===== src/rtl/brent_addsub_pipe.sv =====
// Two-stage pipelined Brent-Kung adder/subtractor with valid/ready on both sides.
// Stage 1 registers the prefix-tree up-sweep; stage 2 registers the down-sweep result and flags.
module brent_addsub_pipe #(
    parameter int W = 16
) (
    input  logic         clk,
    input  logic         reset,
    input  logic         in_valid,
    output logic         in_ready,
    input  logic [W-1:0] A,
    input  logic [W-1:0] B,
    input  logic         sub,
    output logic         out_valid,
    input  logic         out_ready,
    output logic [W-1:0] sum,
    output logic         cout,
    output logic         ovf,
    output logic         zero
);

    localparam int LW = $clog2(W);

    // Up-sweep: node i at level l covers bits i-2^l+1..i when (i+1) is a multiple of 2^l.
    // Each index ends up holding the (G,P) of the largest group it roots.
    function automatic logic [2*W-1:0] up_sweep(input logic [W-1:0] g, input logic [W-1:0] p);
        logic [W-1:0]  gu;
        logic [W-1:0]  pu;
        logic [LW-1:0] hi;
        logic [LW-1:0] lo;
        gu = g;
        pu = p;
        for (int l = 1; l <= LW; l++) begin
            for (int i = 0; i < W; i++) begin
                if (((i + 1) % (1 << l)) == 0) begin
                    hi = LW'(i);
                    lo = LW'(i - (1 << (l - 1)));
                    gu[hi] = gu[hi] | (pu[hi] & gu[lo]);
                    pu[hi] = pu[hi] & pu[lo];
                end
            end
        end
        return {pu, gu};
    endfunction

    // Down-sweep: fills the prefixes the up-sweep left incomplete, widest span first.
    // Returns carries c[0..W]; c[0] is the carry-in, c[i+1] is the carry out of bit i.
    function automatic logic [W:0] carries(input logic [W-1:0] gu, input logic [W-1:0] pu,
                                           input logic cin);
        logic [W-1:0]  gd;
        logic [LW-1:0] hi;
        logic [LW-1:0] lo;
        int            idx;
        gd = gu;
        for (int l = LW - 1; l >= 1; l--) begin
            for (int m = 1; m < W; m++) begin
                idx = m * (1 << l) + (1 << (l - 1)) - 1;
                if (idx < W) begin
                    hi = LW'(idx);
                    lo = LW'(idx - (1 << (l - 1)));
                    gd[hi] = gd[hi] | (pu[hi] & gd[lo]);
                end
            end
        end
        return {gd, cin};
    endfunction

    logic         adv1;
    logic         adv2;

    logic         vld_p1;
    logic [W-1:0] p_p1;
    logic [W-1:0] gu_p1;
    logic [W-1:0] pu_p1;
    logic         cin_p1;
    logic         amsb_p1;
    logic         bmsb_p1;

    logic         vld_p2;
    logic [W-1:0] sum_p2;
    logic         cout_p2;
    logic         ovf_p2;
    logic         zero_p2;

    logic [W-1:0] beff;
    logic [W-1:0] g_bit;
    logic [W-1:0] p_bit;
    logic [W-1:0] g_fold;
    logic [W-1:0] gu_d;
    logic [W-1:0] pu_d;

    logic [W:0]   c_d;
    logic [W-1:0] sum_d;
    logic         ovf_d;

    assign adv2     = !vld_p2 || out_ready;
    assign adv1     = !vld_p1 || adv2;
    assign in_ready = adv1;

    // Stage 1 input: operand conditioning, carry-in folded into bit 0 as a virtual bit -1.
    always_comb begin
        beff      = sub ? ~B : B;
        g_bit     = A & beff;
        p_bit     = A ^ beff;
        g_fold    = g_bit;
        g_fold[0] = g_bit[0] | (p_bit[0] & sub);
        {pu_d, gu_d} = up_sweep(g_fold, p_bit);
    end

    always_ff @(posedge clk) begin
        if (reset) begin
            vld_p1 <= 1'b0;
        end else if (adv1) begin
            vld_p1 <= in_valid;
        end
    end

    always_ff @(posedge clk) begin
        if (adv1) begin
            p_p1    <= p_bit;
            gu_p1   <= gu_d;
            pu_p1   <= pu_d;
            cin_p1  <= sub;
            amsb_p1 <= A[W-1];
            bmsb_p1 <= beff[W-1];
        end
    end

    // Stage 2 input: carries, sum and flags.
    always_comb begin
        c_d   = carries(gu_p1, pu_p1, cin_p1);
        sum_d = p_p1 ^ c_d[W-1:0];
        ovf_d = (amsb_p1 == bmsb_p1) && (sum_d[W-1] != amsb_p1);
    end

    always_ff @(posedge clk) begin
        if (reset) begin
            vld_p2  <= 1'b0;
            sum_p2  <= '0;
            cout_p2 <= 1'b0;
            ovf_p2  <= 1'b0;
            zero_p2 <= 1'b0;
        end else if (adv2) begin
            vld_p2  <= vld_p1;
            sum_p2  <= sum_d;
            cout_p2 <= c_d[W];
            ovf_p2  <= ovf_d;
            zero_p2 <= (sum_d == '0);
        end
    end

    assign out_valid = vld_p2;
    assign sum       = sum_p2;
    assign cout      = cout_p2;
    assign ovf       = ovf_p2;
    assign zero      = zero_p2;

endmodule


===== config.mk =====
export PLATFORM = asap7
export DESIGN_NAME = brent_addsub_pipe
export DESIGN_NICKNAME = d
export VERILOG_FILES = /design/src/rtl/brent_addsub_pipe.sv
export SDC_FILE = /design/constraint.sdc
export NUM_CORES = 1
export LEC_CHECK = 0
export BUFFER_PORTS_ARGS = -buffer_cell BUFx2_ASAP7_75t_R
export CELL_PAD_IN_SITES_DETAIL_PLACEMENT = 1
export CELL_PAD_IN_SITES_GLOBAL_PLACEMENT = 1
export CORE_MARGIN = 1
export CORE_UTILIZATION = 40
export CORNER = BC
export CTS_CLUSTER_SIZE = 20
export DETAILED_ROUTE_END_ITERATION = 10
export PLACE_DENSITY_LB_ADDON = 0.1
export SYNTH_ARGS = -nofsm -noshare
export SYNTH_HDL_FRONTEND = slang
export SYNTH_SLANG_ARGS = --single-unit
export TNS_END_PERCENT = 100

===== constraint.sdc =====
# times in ps, capacitances in fF
create_clock -name clk -period 490 [get_ports clk]
set_clock_uncertainty 10 [all_clocks]
set_input_delay 98 -clock clk [delete_from_list [all_inputs] [get_ports clk]]
set_output_delay 98 -clock clk [all_outputs]
set_load 2 [all_outputs]

# Word level (Yosys, flattened, before mapping)

Index checks and enable logic that the tools add are counted.

Bits in registers: 71
Output and inout port bits: 21
Logic and storage cells: 93

Reductions and logical operators: 6
Bitwise gates (word level): 72
Equality and inequality tests: 2
Multiplexer cells: 1

Operators with widths:

| kind                | number |
|---|---|
| $and A1 B1 Y1       | 41 |
| $xor A16 B16 Y16    | 2 |
| $or A1 B1 Y1        | 27 |
| $and A16 B16 Y16    | 1 |
| $logic_not A16 Y1   | 1 |
| $mux W16            | 1 |
| $not A16 Y16        | 1 |
| $logic_not A1 Y1    | 2 |
| $logic_or A1 B1 Y1  | 2 |
| $eq A1 B1 Y1        | 1 |
| $logic_and A1 B1 Y1 | 1 |
| $ne A1 B1 Y1        | 1 |

# Longest topological paths before layout

Gate-level depths: netlist of the first run.

Word-level depth: 13
Gate-level depth with buffers: 7
Depth with buffers taken out: 6

# Least setup slack after synthesis of the first run

Ideal clock, no wire load.

Kind: input to output
From: input out_ready
To: output in_ready
Data arrival time: 189.4 ps
Stages on the path: 5
Path slack: 192.6 ps
Data required time: 382.0 ps
Cells stage by stage: OR2x2 -> BUFx3 -> NOR2x2 -> INVx3 -> BUFx2

Longest elaborated chain between the ends: 2

Ends and longest elaborated chain:

| item               | line | RTL |
|---|---|---|
| from (decl)        | 14   | `input logic out_ready,` |
| $logic_or A1 B1 Y1 | 95   | `assign adv2 = !vld_p2 \|\| out_ready;` |
| $logic_or A1 B1 Y1 | 96   | `assign adv1 = !vld_p1 \|\| adv2;` |
| to (decl)          | 9    | `output logic in_ready,` |

Every way passes these cells.

# Final worst setup path of the first run

Same ends and word-level chain as after synthesis.

==> impl_metrics.json, run 1 <==
{
  "wl_um": 921,
  "insertion_delay_ps": 46,
  "p_clk_frac": 0.256,
  "netlist_area_um2": 51.8,
  "reg2regPathDepth": 6,
  "dp_hpwl_um": 712,
  "finalCritPeriodShare": 0.755,
  "r2r_slack_ps": 202,
  "yosysSeqAreaShare": 0.338,
  "drive_gt1_frac": 0.435,
  "ys.flop_type": "DFFHQNx1",
  "synth_area_leaders": "DFFHQNx1, AO21x1, XNOR2x2, XOR2x2, NOR2x1",
  "ys_warn_count": 1,
  "setup.worst_path.class": "primary input to output port",
  "place_inst": 523,
  "grt_usage": 0.0657,
  "cts_tree": "done",
  "path_clk_slew_ps": 14,
  "critPathSlowestCell": "NOR2x2",
  "holdCritPathClass": "flip-flop to flip-flop",
  "final_cells": 539,
  "post-synth-top-count-cell": "DFFHQNx1",
  "startpoint": "out_ready",
  "rows": 41,
  "r2r-end": "gu_p1[0]",
  "htree_levels": 3,
  "tightest_slew_ps": 119,
  "crit_required_ps": 382,
  "setup_tns_ps": 0,
  "status": "completed",
  "cts_root_buffer": "BUFx4",
  "avgSynthCellArea_um2": 0.129,
  "max_stage_delay_ps": 45,
  "ant_nets": 0,
  "post_cts_resize_count": 0,
  "wl_per_cell_um": 1.71,
  "io_buffers": 57,
  "fin_crit_ps": 370,
  "rsz0062_at_grt": "no",
  "p_sw_uw": 156,
  "crit_cells": 5,
  "viasPerCell": 6.30,
  "nets": 489,
  "grt_pass1_wl_um": 1510,
  "ir_drop_mv": 2.02,
  "r2r-start": "out_valid",
  "combinationalPowerShare": 0.311,
  "cp_common_cell": "BUFx2",
  "synth_nets": 438,
  "cp.arrival_ps": 262,
  "ys_top_cells_by_count": "DFFHQNx1, AO21x1, INVx1",
  "cp_top_family": "buffers and inverters",
  "synth_top_area_cell": "DFFHQNx1",
  "worstPathBufferInverterCount": 3,
  "endpoint_kind": "output port",
  "critPathMaxFanout": 28,
  "hold_viol": 0,
  "startpoint_type": "primary input",
  "leakage_uw": 0.0365,
  "ioPinCount": 58,
  "die_area_um2": 179,
  "areaGrowthSynthToFinish_pct": 12.9,
  "synth_seq_cells": 60,
  "fillCellCount": 838,
  "numCtsBuffers": 9,
  "clock_sinks": 60,
  "max_cap_viol_count": 0,
  "dr.pass1.iters": 2,
  "die_h_um": 13.4,
  "relSlewSlack": 0.629,
  "die-width_um": 13.4,
  "place_ws_ps": 117,
  "core_area_um2": 126,
  "setup_ws_ps": 120,
  "start_util": 0.412,
  "grt_pass1_vias": 3269,
  "holdBufCountCts": 0,
  "path_cells": "BUFx2 > OR2x2 > NOR2x2 > INVx3 > BUFx2",
  "drtIter0Drc": 65,
  "synth_cell_types": 30,
  "drc_errors": 0,
  "place.gp.congestion": 0.528,
  "power_density_nw_per_um2": 9660,
  "endpoint": "in_ready",
  "vias": 3397,
  "final_core_utilization": 0.466,
  "postCtsSetupRepairBufs": 0,
  "diodes": 0,
  "drv_slew": 0,
  "p_int_uw": 409,
  "overflow": 0,
  "synthDominantCellAreaShare": 0.338,
  "fmax_ghz": 2.70,
  "synthCells": 401,
  "clock_path_buffers": 2,
  "seq_power_share": 0.433,
  "p_sw_frac": 0.276,
  "grt_max_degree": 36,
  "synth-async-reset-ratio": 0,
  "setup_viol_count_final": 0
}
[registers in the layout (all words and copies together), names as in the netlist]
signal	flops
ovf	1
bmsb_p1	1
vld_p1	1
cin_p1	1
out_valid	1
cout	1
pu_p1	4
amsb_p1	1
p_p1	16
sum	16
zero	1
gu_p1	16
[worst min-delay path by stage]
stage                        start       end  slack [ps]  cells past startpoint
after global routing      gu_p1[0]  gu_p1[0]          30                      1
after CTS                 gu_p1[0]  gu_p1[0]          29                      1
after floorplan           gu_p1[0]  gu_p1[0]          26                      1
after global placement    gu_p1[0]  gu_p1[0]          28                      1
final                     gu_p1[0]  gu_p1[0]          29                      1
after detailed placement  gu_p1[0]  gu_p1[0]          29                      1
[power by group through the flow]
| stage | clock network, uW | logic, uW | registers, uW |
|---|---|---|---|
| 4_1_cts | 147 | 178 | 245 |
| 2_1_floorplan | 0 | 144 | 248 |
| 5_1_grt | 153 | 184 | 246 |
| 6_report | 145 | 176 | 245 |
| 3_5_place_dp | 0 | 177 | 250 |
| 3_3_place_gp | 0 | 176 | 250 |
[final cells by class]
| class | count | area (um^2) | area share |
|---|---|---|---|
| multi-input combinational | 276 | 30.5 | 0.521 |
| inverter | 46 | 2.04 | 0.0349 |
| clock buffer | 16 | 1.72 | 0.0294 |
| tap | 82 | 2.39 | 0.0409 |
| timing repair buffer | 59 | 4.33 | 0.0741 |
| sequential | 60 | 17.5 | 0.299 |
[kinds of logic (layout without fill, tap and decap cells)]
logic type | after synthesis | count (layout) | synth area share
compound gates | 120 | 120 | 0.237
fa+ha+maj | 1 | 1 | 0.00254
flops | 60 | 60 | 0.338
xor+xnor | 57 | 57 | 0.177
buf+inv | 65 | 121 | 0.0732
simple gates | 98 | 98 | 0.173
[per-layer routing]
metal | GRT usage | share of wire | routed length (um) | vias up
M1 | - | - | - | 1440
M2 | 0.159 | 0.48 | 440 | 1834
M3 | 0.117 | 0.44 | 403 | 92
M4 | 0.0210 | 0.047 | 43 | 31
M5 | 0.0270 | 0.037 | 34 | 0
M6 | 0 | 0 | 0 | 0
M7 | 0 | 0 | 0 | -
[stage by stage]
step	hold slack (ps)	instance area (um^2)	power (uW)
6_report	28.9	58.5	565
5_1_grt	30.2	58.5	583
4_1_cts	29.2	58.5	569
3_5_place_dp	28.8	56.7	428
3_3_place_gp	28.4	56.7	427
2_1_floorplan	26.5	51.8	392
[cells in the final DEF, fill, tap and decap left out, drive strengths merged]
cell	count
NOR3	3
OA211	22
OR4	5
OR3	2
OR2	8
AND3	17
MAJ	1
NAND2	21
DFFHQN	60
AO22	2
AO21	58
OA21	24
OA22	1
AOI21	4
AO32	2
BUF	75
INV	46
XNOR2	29
NOR2	33
AND2	8
AO221	7
XOR2	28
AND4	1
No activity file was read; power rests on OpenSTA's default activity.
==> inputs of run 2 (changes only) <==
--- a/config.mk
+++ b/config.mk
@@ -5,6 +5,7 @@
 export SDC_FILE = /design/constraint.sdc
 export NUM_CORES = 1
 export LEC_CHECK = 0
+export ABC_AREA = 1
 export BUFFER_PORTS_ARGS = -buffer_cell BUFx2_ASAP7_75t_R
 export CELL_PAD_IN_SITES_DETAIL_PLACEMENT = 1
 export CELL_PAD_IN_SITES_GLOBAL_PLACEMENT = 1
==> constraint.sdc (replaced) <==
# times in ps, capacitances in fF
create_clock -name clk -period 350 [get_ports clk]
set_clock_uncertainty 10 [all_clocks]
set_input_delay 70 -clock clk [delete_from_list [all_inputs] [get_ports clk]]
set_output_delay 70 -clock clk [all_outputs]
set_load 2 [all_outputs]
==> impl_metrics.json, run 2 <==
{
  "nets": 461,
  "ant_nets": 0,
  "post-synth-top-count-cell": "DFFHQNx1",
  "post_cts_resize_count": 0,
  "endpoint_kind": "output port",
  "finalPower_uw": 773,
  "cts_tree": "done",
  "synth_cell_types": 26,
  "max_stage_delay_ps": 39,
  "overflow": 0,
  "diodes": 0,
  "cp.arrival_ps": 174,
  "dp_hpwl_um": 659,
  "areaGrowthSynthToFinish_pct": 14.2,
  "max_cap_viol_count": 0,
  "finalCritPeriodShare": 0.726,
  "path_cells": "INVx2 > NAND2x1 > NOR2x2 > INVx3 > BUFx2",
  "p_sw_uw": 243,
  "hold_viol": 0,
  "grt_pass1_vias": 3031,
  "drtIter0Drc": 48,
  "status": "completed",
  "synth_seq_cells": 60,
  "whs_ps": 27.3,
  "start_util": 0.409,
  "synthDominantCellAreaShare": 0.363,
  "path_clk_slew_ps": 14,
  "combinationalPowerShare": 0.326,
  "wl_um": 821,
  "holdBufCountCts": 0,
  "ys_top_cells_by_count": "DFFHQNx1, INVx1, NOR2x1",
  "die_area_um2": 168,
  "fin_crit_ps": 254,
  "synth_nets": 405,
  "viasPerCell": 5.74,
  "insertion_delay_ps": 45,
  "place.gp.congestion": 0.499,
  "most-common-layout-cells": "DFFHQNx1, BUFx2, INVx1",
  "die_h_um": 13.0,
  "grt_pass1_wl_um": 1380,
  "drc_errors": 0,
  "core_area_um2": 118,
  "wl_per_cell_um": 1.62,
  "avgSynthCellArea_um2": 0.131,
  "p_clk_frac": 0.235,
  "p_sw_frac": 0.314,
  "startpoint_type": "flip-flop",
  "postCtsSetupRepairBufs": 0,
  "io_buffers": 57,
  "grt_max_degree": 43,
  "rsz0062_at_grt": "no",
  "grt_usage": 0.0648,
  "holdCritPathClass": "flip-flop to flip-flop",
  "seqCellArea_um2": 17.5,
  "synth-async-reset-ratio": 0,
  "mostFrequentLayoutCell": "DFFHQNx1",
  "setup_tns_ps": 0,
  "crit_required_ps": 270,
  "multiInputGateArea_um2": 27.3,
  "ioPinCount": 58,
  "yosysSeqAreaShare": 0.363,
  "vias": 2916,
  "critPathMaxFanout": 20,
  "rows": 40,
  "relSlewSlack": 0.668,
  "tightest_slew_ps": 106,
  "p_int_uw": 530,
  "htree_levels": 3,
  "setup_viol_count_final": 0,
  "setup.worst_path.class": "flip-flop to output port",
  "drive_gt1_frac": 0.353,
  "clock_sinks": 60,
  "netlist_area_um2": 48.2,
  "fmax_ghz": 3.93,
  "cts_root_buffer": "BUFx4",
  "drv_slew": 0,
  "synth_area_leaders": "DFFHQNx1, XOR2x2, AOI21x1, NOR2x1, AO21x1",
  "seq_power_share": 0.439,
  "leakage_uw": 0.0328,
  "fillCellCount": 796,
  "ir_drop_mv": 4.66,
  "final_core_utilization": 0.468,
  "critPathSlowestCell": "DFFHQNx1",
  "numCtsBuffers": 9,
  "synthCells": 368,
  "ys_warn_count": 1,
  "clock_path_buffers": 2,
  "power_density_nw_per_um2": 14000,
  "ys.flop_type": "DFFHQNx1",
  "synth_top_area_cell": "DFFHQNx1",
  "die-width_um": 13.0,
  "dr.pass1.iters": 2
}
-- run 2: cell types whose count changed in the layout (fill, tap and decap cells not counted), moves of 12 or more --
cell,change
OA211x2,-21
AND3x1,-17
AO21x1,-20
AOI21x1,+28
XNOR2x2,-17
OAI21x1,+14
NAND2x1,+12
-- run 2: layer usage --
layer | track usage | vias to the layer above | wire (um)
M1 | - | 1249 | -
M2 | 0.152 | 1542 | 369
M3 | 0.119 | 92 | 366
M4 | 0.0211 | 33 | 54
M5 | 0.0279 | 0 | 30
M6 | 0 | 0 | 0
M7 | 0 | - | 0
-- run 2: layout make-up --
| type | instances | share of cell area |
|---|---|---|
| multi-input cells | 247 | 0.496 |
| flip-flops and latches | 60 | 0.318 |
| repair buffers | 60 | 0.0802 |
| well taps | 80 | 0.0424 |
| inverters | 46 | 0.0373 |
| clock buffers | 14 | 0.0257 |
| clock inverters | 1 | 0.00132 |
-- run 2: power by group through the flow --
stage	logic (uW)	registers [uW]	clock network (uW)
final	252	339	181
after global routing	267	342	195
after CTS	256	340	185
after detailed placement	256	348	0
after global placement	254	347	0
after floorplan	212	343	0
-- run 2: logic make-up (layout without fill, tap and decap cells) --
kind of cell,Yosys count,count (layout),synth area share
flip-flops,60,60,0.363
AO/OA/AOI/OAI,105,105,0.226
AND/OR/NAND/NOR,95,95,0.181
XOR/XNOR,47,47,0.160
buffers and inverters,61,121,0.0711
-- run 2: final timing paths --
kind / from / to / slack [ps] / depth (start not counted)
setup / recovery: out_valid / in_ready / 96 / 5
hold reg to reg: cout / cout / 27 / 1
hold / removal: cout / cout / 27 / 1
setup reg to reg: out_valid / sum[2] / 136 / 6
-- run 2: worst max-delay path: cells and delay by family, from the launching register on --
| kind | cells | cell delay, ps |
|---|---|---|
| simple gates | 2 | 27 |
| buf+inv | 3 | 53 |
| flops | 1 | 39 |
-- run 2: stage by stage --
step / setup WS [ps] / area, um^2 / std cells
2_1_floorplan: 118 / 48.2 / 368
4_1_cts: 93.5 / 55.1 / 508
6_report: 95.8 / 55.1 / 508
3_5_place_dp: 89.2 / 53.6 / 493
3_3_place_gp: 89.9 / 53.6 / 493
5_1_grt: 86.3 / 55.1 / 508
